===== config.mk =====
export PLATFORM = asap7
export DESIGN_NAME = adc_cmd_sequencer
export DESIGN_NICKNAME = d
export VERILOG_FILES = /design/src/rtl/adc_seq_pkg.sv /design/src/rtl/adc_seq_slot_store.sv /design/src/rtl/adc_cmd_sequencer.sv
export SDC_FILE = /design/constraint.sdc
export NUM_CORES = 1
export LEC_CHECK = 0
export BUFFER_PORTS_ARGS = -buffer_cell BUFx2_ASAP7_75t_R
export CAP_MARGIN = 20
export CORE_MARGIN = 3
export CORE_UTILIZATION = 60
export CORNER = WC
export CTS_BUF_LIST = BUFx4_ASAP7_75t_R
export CTS_CLUSTER_DIAMETER = 8
export DETAILED_ROUTE_END_ITERATION = 16
export HOLD_SLACK_MARGIN = 6.0
export PLACE_DENSITY = 0.8
export REMOVE_ABC_BUFFERS = 1
export SLEW_MARGIN = 20
export SYNTH_ARGS = -nofsm -noshare
export SYNTH_HDL_FRONTEND = slang
export SYNTH_SLANG_ARGS = --single-unit

===== constraint.sdc =====
# times in ps, capacitances in fF
create_clock -name clock_clk -period 600 [get_ports clock_clk]
set_input_delay 60 -clock clock_clk [delete_from_list [all_inputs] [get_ports clock_clk]]
set_output_delay 60 -clock clock_clk [all_outputs]
set_load 1 [all_outputs]

===== src/rtl/adc_seq_pkg.sv =====
// Shared widths, FSM state type and a sizing helper for the ADC command sequencer.
// The optional averaging datapath is selected by the ADC_SEQ_AVG_EN macro.
package adc_seq_pkg;

    localparam int ADC_CH_W   = 5;
    localparam int ADC_DATA_W = 12;

    typedef enum logic [1:0] {
        IDLE = 2'd0,
        CMD  = 2'd1,
        RSP  = 2'd2
    } adc_seq_state_e;

    // Index width that stays at least one bit wide for single-entry tables.
    function automatic int idx_width(input int n);
        return (n > 1) ? $clog2(n) : 1;
    endfunction

endpackage


===== src/rtl/adc_seq_slot_store.sv =====
// Per-slot sample registers, "written since reset" flags and the registered read port.
// Averaging over 2^AVG_LOG2 accepted samples is compiled in with ADC_SEQ_AVG_EN.
module adc_seq_slot_store
    import adc_seq_pkg::*;
#(
    parameter int NUM_SLOTS = 4,
    parameter int AVG_LOG2  = 2,
    localparam int SLOT_W   = idx_width(NUM_SLOTS)
)(
    input  logic                  clk_i,
    input  logic                  rst_i,
    input  logic                  wr_en_i,
    input  logic [SLOT_W-1:0]     wr_slot_i,
    input  logic [ADC_DATA_W-1:0] wr_data_i,
    input  logic [SLOT_W-1:0]     rd_slot_i,
    output logic [ADC_DATA_W-1:0] rd_data_o,
    output logic [NUM_SLOTS-1:0]  sample_valid_o
);

    logic [ADC_DATA_W-1:0] sample_q [NUM_SLOTS];
    logic [NUM_SLOTS-1:0]  valid_q;
    logic [ADC_DATA_W-1:0] rd_data_q;
    logic [ADC_DATA_W-1:0] rd_data_d;
    logic                  commit;
    logic [ADC_DATA_W-1:0] commit_data;

`ifdef ADC_SEQ_AVG_EN
    localparam int ACC_W = ADC_DATA_W + AVG_LOG2;
    localparam int CNT_W = (AVG_LOG2 > 0) ? AVG_LOG2 : 1;
    localparam logic [CNT_W-1:0] CNT_LAST = CNT_W'((1 << AVG_LOG2) - 1);

    logic [ACC_W-1:0] acc_q [NUM_SLOTS];
    logic [CNT_W-1:0] cnt_q [NUM_SLOTS];
    logic [ACC_W-1:0] acc_sel;
    logic [ACC_W-1:0] acc_sum;
    logic [CNT_W-1:0] cnt_sel;

    // The sample that completes a group is folded into the sum before the shift.
    always_comb begin
        acc_sel = '0;
        cnt_sel = '0;
        for (int k = 0; k < NUM_SLOTS; k++) begin
            if (wr_slot_i == SLOT_W'(k)) begin
                acc_sel = acc_q[k];
                cnt_sel = cnt_q[k];
            end
        end
        acc_sum     = acc_sel + ACC_W'(wr_data_i);
        commit      = wr_en_i && (cnt_sel == CNT_LAST);
        commit_data = ADC_DATA_W'(acc_sum >> AVG_LOG2);
    end

    always_ff @(posedge clk_i or posedge rst_i) begin
        if (rst_i) begin
            for (int k = 0; k < NUM_SLOTS; k++) begin
                acc_q[k] <= '0;
                cnt_q[k] <= '0;
            end
        end else if (wr_en_i) begin
            for (int k = 0; k < NUM_SLOTS; k++) begin
                if (wr_slot_i == SLOT_W'(k)) begin
                    acc_q[k] <= commit ? '0 : acc_sum;
                    cnt_q[k] <= commit ? '0 : cnt_q[k] + CNT_W'(1);
                end
            end
        end
    end
`else
    // Averaging depth has no effect without the averaging datapath.
    localparam int unused_avg_log2 = AVG_LOG2;

    assign commit      = wr_en_i;
    assign commit_data = wr_data_i;
`endif

    always_ff @(posedge clk_i or posedge rst_i) begin
        if (rst_i) begin
            for (int k = 0; k < NUM_SLOTS; k++) begin
                sample_q[k] <= '0;
            end
            valid_q <= '0;
        end else begin
            for (int k = 0; k < NUM_SLOTS; k++) begin
                if (commit && (wr_slot_i == SLOT_W'(k))) begin
                    sample_q[k] <= commit_data;
                    valid_q[k]  <= 1'b1;
                end
            end
        end
    end

    // A write landing on the slot being read bypasses into the read register.
    always_comb begin
        rd_data_d = '0;
        for (int k = 0; k < NUM_SLOTS; k++) begin
            if (rd_slot_i == SLOT_W'(k)) begin
                rd_data_d = sample_q[k];
            end
        end
        if (commit && (wr_slot_i == rd_slot_i)) begin
            rd_data_d = commit_data;
        end
    end

    always_ff @(posedge clk_i or posedge rst_i) begin
        if (rst_i) begin
            rd_data_q <= '0;
        end else begin
            rd_data_q <= rd_data_d;
        end
    end

    assign rd_data_o      = rd_data_q;
    assign sample_valid_o = valid_q;

endmodule


===== src/rtl/adc_cmd_sequencer.sv =====
// Walks a fixed channel list issuing one ADC command per slot and captures the responses.
// Define ADC_SEQ_AVG_EN to average 2^AVG_LOG2 passes per slot before a sample is published.
module adc_cmd_sequencer
    import adc_seq_pkg::*;
#(
    parameter int                              NUM_SLOTS     = 4,
    parameter logic [ADC_CH_W*NUM_SLOTS-1:0]   SLOT_CHANNELS = {5'd4, 5'd3, 5'd2, 5'd1},
    parameter int                              TIMEOUT       = 1023,
    parameter int                              AVG_LOG2      = 2
)(
    input  logic                               clock_clk,
    input  logic                               reset_sink_reset,
    input  logic                               run,
    input  logic                               single,
    input  logic                               err_clear,
    output logic                               command_valid,
    output logic [ADC_CH_W-1:0]                command_channel,
    output logic                               command_startofpacket,
    output logic                               command_endofpacket,
    input  logic                               command_ready,
    input  logic                               response_valid,
    input  logic [ADC_CH_W-1:0]                response_channel,
    input  logic [ADC_DATA_W-1:0]              response_data,
    input  logic                               response_startofpacket,
    input  logic                               response_endofpacket,
    input  logic [idx_width(NUM_SLOTS)-1:0]    rd_slot,
    output logic [ADC_DATA_W-1:0]              rd_data,
    output logic [NUM_SLOTS-1:0]               sample_valid,
    output logic                               pass_done,
    output logic                               busy,
    output logic                               err_mismatch,
    output logic                               err_timeout
);

    localparam int SLOT_W = idx_width(NUM_SLOTS);
    localparam int TMO_W  = $clog2(TIMEOUT + 1);
    localparam logic [SLOT_W-1:0] LAST_SLOT = SLOT_W'(NUM_SLOTS - 1);
    localparam logic [TMO_W-1:0]  TMO_LAST  = TMO_W'(TIMEOUT - 1);

    adc_seq_state_e      state_q, state_d;
    logic [SLOT_W-1:0]   slot_q, slot_d;
    logic [TMO_W-1:0]    tmo_q, tmo_d;
    logic                pass_done_q, pass_done_d;
    logic                err_mm_q, err_mm_d;
    logic                err_to_q, err_to_d;
    logic [ADC_CH_W-1:0] cur_ch;
    logic                set_mm;
    logic                set_to;
    logic                wr_en;
    logic                advance;

    // Packet framing is owned by the ADC core and is deliberately not checked here.
    logic unused_rsp_framing;
    assign unused_rsp_framing = response_startofpacket ^ response_endofpacket;

    always_comb begin
        cur_ch = '0;
        for (int k = 0; k < NUM_SLOTS; k++) begin
            if (slot_q == SLOT_W'(k)) begin
                cur_ch = SLOT_CHANNELS[k*ADC_CH_W +: ADC_CH_W];
            end
        end
    end

    // A response outside RSP is a protocol error; in RSP the timeout counter runs
    // until either a response or the TIMEOUT-th cycle ends the slot.
    always_comb begin
        state_d     = state_q;
        slot_d      = slot_q;
        tmo_d       = tmo_q;
        pass_done_d = 1'b0;
        set_mm      = 1'b0;
        set_to      = 1'b0;
        wr_en       = 1'b0;
        advance     = 1'b0;
        unique case (state_q)
            IDLE: begin
                set_mm = response_valid;
                if (run || single) begin
                    state_d = CMD;
                    slot_d  = '0;
                end
            end
            CMD: begin
                set_mm = response_valid;
                if (command_ready) begin
                    state_d = RSP;
                    tmo_d   = '0;
                end
            end
            RSP: begin
                if (response_valid) begin
                    wr_en   = (response_channel == cur_ch);
                    set_mm  = (response_channel != cur_ch);
                    advance = 1'b1;
                end else if (tmo_q == TMO_LAST) begin
                    set_to  = 1'b1;
                    advance = 1'b1;
                end else begin
                    tmo_d = tmo_q + 1'b1;
                end
            end
            default: state_d = IDLE;
        endcase

        if (advance) begin
            if (slot_q == LAST_SLOT) begin
                pass_done_d = 1'b1;
                slot_d      = '0;
                state_d     = run ? CMD : IDLE;
            end else begin
                slot_d  = slot_q + 1'b1;
                state_d = CMD;
            end
        end
    end

    // A new error event outranks a simultaneous clear.
    assign err_mm_d = set_mm | (err_mm_q & ~err_clear);
    assign err_to_d = set_to | (err_to_q & ~err_clear);

    always_ff @(posedge clock_clk or posedge reset_sink_reset) begin
        if (reset_sink_reset) begin
            state_q     <= IDLE;
            slot_q      <= '0;
            tmo_q       <= '0;
            pass_done_q <= 1'b0;
            err_mm_q    <= 1'b0;
            err_to_q    <= 1'b0;
        end else begin
            state_q     <= state_d;
            slot_q      <= slot_d;
            tmo_q       <= tmo_d;
            pass_done_q <= pass_done_d;
            err_mm_q    <= err_mm_d;
            err_to_q    <= err_to_d;
        end
    end

    adc_seq_slot_store #(
        .NUM_SLOTS (NUM_SLOTS),
        .AVG_LOG2  (AVG_LOG2)
    ) u_slot_store (
        .clk_i          (clock_clk),
        .rst_i          (reset_sink_reset),
        .wr_en_i        (wr_en),
        .wr_slot_i      (slot_q),
        .wr_data_i      (response_data),
        .rd_slot_i      (rd_slot),
        .rd_data_o      (rd_data),
        .sample_valid_o (sample_valid)
    );

    // Command fields are forced to zero outside CMD so reset and idle read as all-zero.
    assign command_valid         = (state_q == CMD);
    assign command_channel       = command_valid ? cur_ch : '0;
    assign command_startofpacket = command_valid && (slot_q == '0);
    assign command_endofpacket   = command_valid && (slot_q == LAST_SLOT);
    assign busy                  = (state_q != IDLE);
    assign pass_done             = pass_done_q;
    assign err_mismatch          = err_mm_q;
    assign err_timeout           = err_to_q;

endmodule


==> impl_metrics.csv, run 1 <==
group,metric,value,unit
worst_setup_path,cp_data_arrival_time,581,ps
die,die_area,262,um^2
hold_path,min_path_type,"in -> async",
placement,gp_congestion,0.528,
die,die_w,16.2,um
timing,whs,12.9,ps
clock_tree,htree_levels,3,
clock_tree,clockBufferDepth,2,
timing,rsz0062_at_grt,"false",
run,drv_cap,0,
clock_tree,cts_root_buffer,"BUFx4",
clock_tree,post_cts_resized,0,
layout,drive_gt1_share,36.3,%
die,start_util,63.0,%
layout,syn_to_final_growth,15.1,%
drt,antenna_left,0,
clock_tree,cts.sinks,81,
timing,finalHoldViolCount,0,
drt,vias,4103,
drt,via_per_inst,6.45,
layout,utilization,72.6,%
timing,maxSlewHeadroom,30.0,%
yosys,synth_cell_types,33,
clock_tree,path_clk_slew,37,ps
drt,first_pass_iters,4,
timing,skew,7.04,ps
yosys,syn_inst,423,
yosys,synth_warnings,1,
yosys,ys_seq_elements,81,
power_and_ir_drop,peakVddDrop,1.91,mV
die,io-pin-count,56,
global_route,grt_max_degree,49,
timing,finalCriticalPeriod,518,ps
outcome,status,"finished, final reports clean",
worst_setup_path,cp_max_fo,25,
yosys,seq_area_frac_synth,49.4,%
clock_tree,clkLatencyLatePin,92,ps
global_route,grt_pass1_wl,1.85,mm
drt,drt-initial-drc-count,70,
drt,wl,1.16,mm
worst_setup_path,crit_type,"reg -> reg",
yosys,netlist_area,62.2,um^2
drt,wl_per_cell,1.82,um
worst_setup_path,slowest_delay,146,ps
worst_setup_path,cpMostUsedCell,"XOR2x2",
power_and_ir_drop,leakagePower,711,nW
die,core-area,98.7,um^2
die,rows,36,
worst_setup_path,cp_cell_sequence,"XOR2x2 -> XOR2x2 -> OR5x1 -> BUFx3 -> NAND2x1 -> OA21x2",
placement,dp_slack,92.0,ps
timing,slew_violations,0,
layout,fin_nets,588,
placement,portBuffers,51,
die,die_h,16.2,um
clock_tree,cts_setup_buffers,0,
timing,setup_tns,0,ps
placement,hpwl,791,um
clock_tree,cts_tree,"done",
global_route,grt_pass1_vias,3701,
layout,n_antenna_cell,0,
global_route,overflow,0,
drt,route.detailed.drc,0,
clock_tree,cts_buffers,9,
timing,setup_ws,81.6,ps
timing,finalSetupViolCount,0,
yosys,avgSynthCellArea,0.147,um^2
timing,max_freq,1930,MHz
power_and_ir_drop,p_per_area,4260,mW/mm^2
timing,worst_slew_pin_slew,224,ps
worst_setup_path,cp-end-kind,"register",
global_route,grt_usage,5.31,%
timing,period_share,86.4,%
worst_setup_path,critPathLaunchType,"register",
worst_setup_path,crit_required,663,ps
clock_tree,cts_hold_buf,11,
worst_setup_path,critPathSlowestCell,"DFFASRHQNx1",
-- final timing paths --
check                                               start                        endpoint  slack, ps  cells past startpoint
max reg2reg                                     slot_q[1]       u_slot_store.sample_q[23]         82                      6
min                                      reset_sink_reset                        tmo_q[3]         13                      2
min in group clock_clk                      command_ready                      state_q[0]         15                      3
max                                             slot_q[1]       u_slot_store.sample_q[23]         82                      6
min reg2reg                u_slot_store.sample_valid_o[2]  u_slot_store.sample_valid_o[2]         81                      1
max in group asynchronous                reset_sink_reset        u_slot_store.sample_q[8]        406                      3
-- Yosys cell counts --
library cell / count / share of area [%]
AND5x1: 1 / 0.19
TIELOx1: 1 / 0.070
AOI21x1: 2 / 0.38
BUFx2: 16 / 1.9
XOR2x2: 6 / 1.5
XNOR2x1: 1 / 0.28
OA22x2: 1 / 0.23
AND3x1: 7 / 0.98
BUFx4f: 2 / 0.38
BUFx3: 4 / 0.56
OR4x1: 3 / 0.49
BUFx6f: 5 / 1.2
AO221x1: 1 / 0.23
NOR3x1: 1 / 0.26
AO21x1: 2 / 0.28
AO22x1: 1 / 0.21
OR3x1: 23 / 3.2
XNOR2x2: 2 / 0.52
OR2x2: 6 / 0.84
TIEHIx1: 1 / 0.070
NAND2x1: 83 / 12
AOI211x1: 1 / 0.28
OR5x1: 5 / 0.94
DFFASRHQNx1: 81 / 49
OA211x2: 26 / 4.9
OAI21x1: 8 / 1.5
OAI22x1: 1 / 0.23
AND2x2: 7 / 0.98
BUFx12f: 3 / 1.3
OA21x2: 65 / 11
INVx1: 55 / 3.9
AND4x1: 1 / 0.16
AO211x2: 1 / 0.38
-- kinds of logic after synthesis --
family	count (synthesis)	share of synthesized area [%]
AND/OR/NAND/NOR	137	19.8
AO/OA/AOI/OAI	109	19.3
buffers and inverters	85	9.12
flip-flops	81	49.4
XOR/XNOR	9	2.34
other	2	0.141
-- registers in the layout, indices dropped and copies added, names as in the netlist --
name,cells
err_mismatch,1
err_timeout,1
pass_done,1
slot_q,2
state_q,2
tmo_q,10
u_slot_store.rd_data_o,12
u_slot_store.sample_q,48
u_slot_store.sample_valid_o,4
-- placed cells by master (no fill, tap or decap), types with 5 or more instances in the layout --
cell type,count
TIEHIx1,81
AND2x2,7
INVx3,5
BUFx3,5
BUFx4,10
OR3x1,23
XOR2x2,6
OA21x2,65
BUFx2,69
OR5x1,5
OAI21x1,8
DFFASRHQNx1,81
NAND2x1,83
OR2x2,6
INVx1,54
AND3x1,7
OA211x2,26
-- power by group --
group          switching, W  total [W]  internal, W
Combinational     0.0000447  0.0000950    0.0000498
Sequential        0.0000133   0.000142     0.000128
Clock             0.0000418  0.0000684    0.0000265
Total             0.0000999   0.000305     0.000205
-- critical path: cells and delay by family (launching register included) --
| family | cells | cell delay, ps |
|---|---|---|
| compound gates | 1 | 37 |
| xor+xnor | 2 | 124 |
| buf+inv | 1 | 68 |
| flops | 1 | 146 |
| simple gates | 2 | 109 |
-- metal layers --
metal,global-route usage (%),vias up,routed length (um),part of all wire [%]
M7,0,-,0,0
M6,0,0,0,0
M5,2.08,0,54,4.7
M4,1.93,42,125,11
M3,10.0,258,557,48
M2,12.0,2231,420,36
M1,-,1572,-,-
-- through the flow --
step / instances / total power [W] / instance area (um^2)
after floorplan: 474 / 0.000217 / 62.5
after global placement: 605 / 0.000237 / 69.0
after detailed placement: 605 / 0.000239 / 69.0
after CTS: 631 / 0.000306 / 71.2
after global routing: 636 / 0.000317 / 71.6
final: 636 / 0.000305 / 71.6
-- layout make-up --
| type | instances | area (um^2) |
|---|---|---|
| clock buffer | 10 | 1.02 |
| timing repair buffer | 75 | 5.58 |
| tap | 72 | 2.10 |
| multi-input combinational | 255 | 25.7 |
| sequential | 81 | 30.7 |
| fill | 528 | 27.1 |
| inverter | 55 | 2.43 |
| clock inverter | 5 | 0.394 |
| tie | 83 | 3.63 |
(Power assumes the default switching activity.)
==> run 2, diff against run 1 <==
--- a/config.mk
+++ b/config.mk
@@ -7,7 +7,7 @@
 export LEC_CHECK = 0
 export BUFFER_PORTS_ARGS = -buffer_cell BUFx2_ASAP7_75t_R
 export CAP_MARGIN = 20
-export CORE_MARGIN = 3
+export CORE_MARGIN = 2
 export CORE_UTILIZATION = 60
 export CORNER = WC
 export CTS_BUF_LIST = BUFx4_ASAP7_75t_R
@@ -16,6 +16,7 @@
 export HOLD_SLACK_MARGIN = 6.0
 export PLACE_DENSITY = 0.8
 export REMOVE_ABC_BUFFERS = 1
+export SETUP_SLACK_MARGIN = 20.0
 export SLEW_MARGIN = 20
 export SYNTH_ARGS = -nofsm -noshare
 export SYNTH_HDL_FRONTEND = slang
==> run 2 against run 1 <==
  * Sequential share of layout area fell by 0.41 points
  * Die area fell by 23%
  * Fmax grew 0.15%
  * Via count rose by 4.1%
  * Critical endpoint is now u_slot_store.rd_data_o[10]
  * Highest routed layer unchanged
==> impl_metrics.csv, run 2 (synthesis gave the netlist of run 1 again) <==
group,metric,value,unit
worst_setup_path,rr_endpoint,"u_slot_store.rd_data_o[10]",
drt,first_pass_iters,4,
drt,wl_m2,396,um
global_route,grt_max_degree,52,
layout,regMostFlops,"u_slot_store.sample_q",
clock_tree,htree_levels,3,
drt,antenna_left,0,
timing,finalHoldViolCount,0,
clock_tree,clkLatencyLatePin,93,ps
layout,final_cell_mix,"NAND2x1 (83), DFFASRHQNx1 (81), TIEHIx1 (81), BUFx2 (70), OA21x2 (65)",
drt,dr_wl_m4,138,um
layout,n_antenna_cell,0,
outcome,status,"finished, final reports clean",
layout,syn_to_final_growth,16.2,%
worst_setup_path,cpLargestDelayFamily,"simple AND/OR/NAND/NOR gates",
worst_setup_path,crit_required,664,ps
timing,setup_tns,0,ps
timing,worst_slew_pin_slew,179,ps
clock_tree,cts_root_buffer,"BUFx4",
drt,drt-initial-drc-count,93,
worst_setup_path,cp_data_arrival_time,582,ps
worst_setup_path,crit_type,"reg -> reg",
die,io-pin-count,56,
power_and_ir_drop,pwr-share-clk,22.6,%
clock_tree,clockBufferDepth,2,
layout,largest_reg_flops,48,
timing,rsz0062_at_grt,"false",
global_route,overflow,0,
worst_setup_path,r2r_slack,82,ps
timing,skew,6.31,ps
worst_setup_path,critPathLaunchType,"register",
layout,fin_nets,591,
timing,finalSetupViolCount,0,
global_route,grt_pass1_wl,1.88,mm
clock_tree,cts_tree,"done",
placement,post_dp_cell_area,69.0,um^2
clock_tree,post_cts_resized,0,
layout,drive_gt1_share,36.8,%
drt,via_per_inst,6.65,
power_and_ir_drop,switchingPower,0.000101,W
drt,wl,1.15,mm
clock_tree,path_clk_slew,37,ps
drt,vias,4272,
hold_path,hold_depth,3,
drt,wl_per_cell,1.78,um
worst_setup_path,cp-end-kind,"register",
hold_path,min_path_type,"in -> reg",
worst_setup_path,critPathSlowestCell,"DFFASRHQNx1",
drt,m3_length,564,um
power_and_ir_drop,p_per_area,4240,mW/mm^2
power_and_ir_drop,leakagePower,724,nW
power_and_ir_drop,p_seq_share,46.8,%
timing,max_freq,1930,MHz
worst_setup_path,cp_max_fo,12,
power_and_ir_drop,peakVddDrop,1.94,mV
worst_setup_path,cp_cell_sequence,"XOR2x2 -> AND5x1 -> AND4x1 -> OR3x1 -> OA21x2",
power_and_ir_drop,p_comb_share,30.6,%
clock_tree,cts_buffers,9,
power_and_ir_drop,intPower,0.000205,W
worst_setup_path,critPathBufInv,0,
die,core-area,101,um^2
die,die_w,14.2,um
power_and_ir_drop,swShare,33.0,%
die,die_area,201,um^2
drt,route.detailed.drc,0,
placement,portBuffers,51,
run,drv_cap,0,
global_route,grt_pass1_vias,3893,
clock_tree,cts_setup_buffers,0,
layout,layout_commonest_cell,"NAND2x1",
hold_path,holdPathEnd,"state_q[0]",
timing,period_share,86.3,%
layout,stdcell_area,72.3,um^2
hold_path,min_from,"command_ready",
global_route,grt_usage,7.15,%
worst_setup_path,worst-r2r-cell-count,5,
timing,maxSlewHeadroom,44.2,%
worst_setup_path,slowest_delay,148,ps
placement,hpwl,765,um
die,rows,37,
placement,gp_congestion,0.544,
die,die_h,14.2,um
worst_setup_path,timing.rr.start,"slot_q[1]",
timing,finalCriticalPeriod,518,ps
die,start_util,61.7,%
timing,slew_violations,0,
clock_tree,cts.sinks,81,
## run 2: power by group through the flow
stage	Clock [W]	Sequential, W	Combinational, W
finish	0.0000693	0.000144	0.0000938
floorplan	0	0.000147	0.0000703
CTS	0.0000697	0.000144	0.0000929
global route	0.0000740	0.000145	0.0000995
detailed placement	0	0.000147	0.0000913
global placement	0	0.000146	0.0000900
## run 2: how the worst max path moves through the flow
| stage | startpoint | slack [ps] | end | cells after the start |
|---|---|---|---|---|
| after floorplan | slot_q[0] | 41 | u_slot_store.sample_q[12] | 5 |
| after global placement | slot_q[1] | 96 | u_slot_store.rd_data_o[10] | 5 |
| after detailed placement | slot_q[1] | 89 | u_slot_store.sample_q[6] | 6 |
| after CTS | slot_q[1] | 85 | u_slot_store.sample_q[11] | 6 |
| after global routing | slot_q[1] | 69 | u_slot_store.sample_q[10] | 6 |
| final | slot_q[1] | 82 | u_slot_store.rd_data_o[10] | 5 |
## run 2: per-layer routing
layer / track usage (%) / vias to the layer above / share of wire, %
M6: 0 / 0 / 0
M2: 15.8 / 2367 / 35
M4: 2.77 / 45 / 12
M5: 2.25 / 0 / 3.9
M1: - / 1579 / -
M3: 14.2 / 281 / 49
M7: 0 / - / 0
## run 2: what timing repair did
item / CTS / global route
endpoints found under the setup margin: 0 / 0
endpoints found under the hold margin: 52 / 11
hold buffers: 16 / 2
## run 2: final cells by class
cell class,count,area (um^2)
Tap cell,74,2.16
Clock inverter,6,0.423
Multi-Input combinational cell,255,25.7
Inverter,55,2.43
Fill cell,535,28.6
Sequential cell,81,30.7
Timing Repair Buffer,78,6.18
Tie cell,83,3.63
Clock buffer,10,1.02
## run 2: worst min-delay path: stages
cell and delay, ps:
BUFx2 21, INVx1 13, AO221x1 39
## run 2: through the flow
step                hold WS, ps  setup WS [ps]  instances  utilization [%]  power [W]
detailed placement         79.5           88.8        606             68.4   0.000238
global route               8.71           68.9        642             71.7   0.000318
global placement           78.7           95.8        606             68.4   0.000236
floorplan                  52.1           41.5        474                -   0.000217
CTS                        12.9           84.9        638             71.0   0.000306
finish                     14.2           82.4        642             71.7   0.000307
==> run 3, diff against run 2 <==
--- a/config.mk
+++ b/config.mk
@@ -7,14 +7,14 @@
 export LEC_CHECK = 0
 export BUFFER_PORTS_ARGS = -buffer_cell BUFx2_ASAP7_75t_R
 export CAP_MARGIN = 20
-export CORE_MARGIN = 2
-export CORE_UTILIZATION = 60
+export CORE_MARGIN = 1
+export CORE_UTILIZATION = 55
 export CORNER = WC
 export CTS_BUF_LIST = BUFx4_ASAP7_75t_R
 export CTS_CLUSTER_DIAMETER = 8
 export DETAILED_ROUTE_END_ITERATION = 16
 export HOLD_SLACK_MARGIN = 6.0
-export PLACE_DENSITY = 0.8
+export PLACE_DENSITY = 0.77
 export REMOVE_ABC_BUFFERS = 1
 export SETUP_SLACK_MARGIN = 20.0
 export SLEW_MARGIN = 20
==> constraint.sdc (replaced) <==
# times in ps, capacitances in fF
create_clock -name clock_clk -period 470 [get_ports clock_clk]
set_input_delay 47 -clock clock_clk [delete_from_list [all_inputs] [get_ports clock_clk]]
set_output_delay 47 -clock clock_clk [all_outputs]
set_load 1 [all_outputs]
==> run 3 against run 2 <==
  * The run now ends with negative setup slack unresolved
  * Non-clock buffer count increased by 43
  * Hold slack got worse by 2.6 ps
  * First-iteration DRC count increased by 1.1%
  * Cell area increased by 9.3%
  * Core utilization decreased by 0.78 points
  * Setup slack got worse by 99 ps
  * Critical path type unchanged
==> impl_metrics.csv, run 3 (synthesis gave the netlist of run 1 again) <==
group,metric,value,unit
outcome,violations,"negative setup slack",
clock_tree,cts.sinks,81,
timing,period_share,103,%
timing,rsz0062_at_grt,"true",
layout,final_cell_mix,"BUFx2 (89), DFFASRHQNx1 (81), TIEHIx1 (81), OA21x2 (65), INVx1 (53)",
timing,finalSetupViolCount,35,
timing,setup_ws,-16.4,ps
clock_tree,htree_levels,3,
worst_setup_path,crit_type,"reg -> reg",
clock_tree,cts_root_buffer,"BUFx4",
timing,finalHoldViolCount,0,
worst_setup_path,critPathLaunchType,"register",
placement,gp_congestion,0.535,
worst_setup_path,cp-end-kind,"register",
layout,fin_cells,689,
layout,utilization,70.9,%
die,rows,39,
die,die_h,12.6,um
outcome,status,"complete, but fails checks",
drt,first_pass_iters,4,
clock_tree,cts_buffers,9,
placement,hpwl,733,um
die,die_area,160,um^2
power_and_ir_drop,finalPower,0.000423,W
drt,via_per_inst,6.47,
placement,dp.cells,626,
drt,drt-initial-drc-count,94,
power_and_ir_drop,peakVddDrop,3.08,mV
run,drv_cap,0,
clock_tree,path_clk_slew,36,ps
die,core-area,111,um^2
timing,maxSlewHeadroom,31.0,%
global_route,grt_pass1_vias,4050,
worst_setup_path,cp_max_fo,23,
die,start_util,55.8,%
global_route,grt_usage,9.06,%
drt,route.detailed.drc,0,
timing,setup_tns,-304,ps
power_and_ir_drop,leakagePower,877,nW
timing,slew_violations,0,
drt,antenna_left,0,
layout,seq_area,30.7,um^2
layout,fill_cells,547,
worst_setup_path,crit_required,534,ps
timing,finalCriticalPeriod,486,ps
drt,wl_per_cell,1.72,um
hold_path,min_path_type,"in -> reg",
timing,worst_slew_pin_slew,221,ps
layout,drive_gt1_share,46.8,%
layout,n_antenna_cell,0,
clock_tree,clkLatencyLatePin,93,ps
layout,fin_nets,634,
worst_setup_path,cp_data_arrival_time,550,ps
timing,skew,6.29,ps
timing,max_freq,2060,MHz
clock_tree,clockBufferDepth,2,
layout,largest_reg_flops,48,
power_and_ir_drop,p_per_area,5360,mW/mm^2
layout,syn_to_final_growth,27.0,%
drt,wl,1.19,mm
die,io-pin-count,56,
layout,regMostFlops,"u_slot_store.sample_q",
global_route,grt_pass1_wl,1.91,mm
timing,whs,11.6,ps
layout,layout_commonest_cell,"BUFx2",
placement,portBuffers,51,
layout,multi_input_area,27.7,um^2
clock_tree,cts_tree,"done",
global_route,overflow,0,
drt,vias,4455,
die,die_w,12.6,um
global_route,grt_max_degree,49,
[run 3: cell count changes in the layout (fill, tap and decap cells not counted), sizes merged]
cell,delta
BUF,+43
[run 3: through the flow]
| step | area, um^2 | worst slack, ps |
|---|---|---|
| finish | 79.0 | -16.4 |
| detailed placement | 70.6 | 1.96 |
| global placement | 70.6 | 1.52 |
| global route | 79.0 | -22.5 |
| CTS | 77.5 | -0.335 |
| floorplan | 62.5 | -88.5 |
[run 3: path summary, 6_finish.rpt]
check,from,to,cells after the start,slack (ps)
worst max-delay path,slot_q[1],u_slot_store.sample_q[0],8,-16
worst min-delay path,err_clear,err_mismatch,4,12
worst max register to register,slot_q[1],u_slot_store.sample_q[0],8,-16
worst min register to register,u_slot_store.sample_valid_o[0],u_slot_store.sample_valid_o[0],1,80
max in group asynchronous,reset_sink_reset,u_slot_store.sample_q[29],4,295
min in group asynchronous,reset_sink_reset,u_slot_store.sample_valid_o[2],3,19
[run 3: worst max-delay path, cell delays in order, from the launching register on]
cell	delay, ps
DFFASRHQNx1	101
BUFx3	42
BUFx6f	27
XNOR2x1	30
OA22x2	50
OR5x1	75
BUFx10	50
NAND2x2	30
OA21x2	35
[run 3: area by class of cell]
class | instances | share of cell area (%)
Tap cell | 78 | 2.88
Sequential cell | 81 | 38.9
Inverter | 55 | 3.10
Timing Repair Buffer | 121 | 13.6
Tie cell | 83 | 4.60
Multi-Input combinational cell | 255 | 35.1
Clock buffer | 10 | 1.29
Clock inverter | 6 | 0.517
[run 3: repair_timing]
action,in CTS,in global routing
resized for setup,52,20
gates cloned,1,1
hold endpoints to repair,104,5
setup buffers,19,8
setup endpoints to repair,51,65
pin swaps,41,14
hold buffers,17,1
[run 3: routing by layer]
layer | vias up | wire [um] | share of wire, % | GRT usage (%)
M6 | 0 | 0 | 0 | 0
M1 | 1666 | - | - | -
M5 | 0 | 31 | 2.6 | 2.50
M2 | 2474 | 422 | 36 | 20.5
M3 | 278 | 604 | 51 | 18.6
M7 | - | 0 | 0 | 0
M4 | 37 | 128 | 11 | 2.89
[run 3: report_power, final]
group / switching (W) / total (W) / internal [W]
Combinational: 0.0000695 / 0.000156 / 0.0000863
Sequential: 0.0000156 / 0.000179 / 0.000164
Clock: 0.0000536 / 0.0000871 / 0.0000335
Total: 0.000139 / 0.000423 / 0.000283
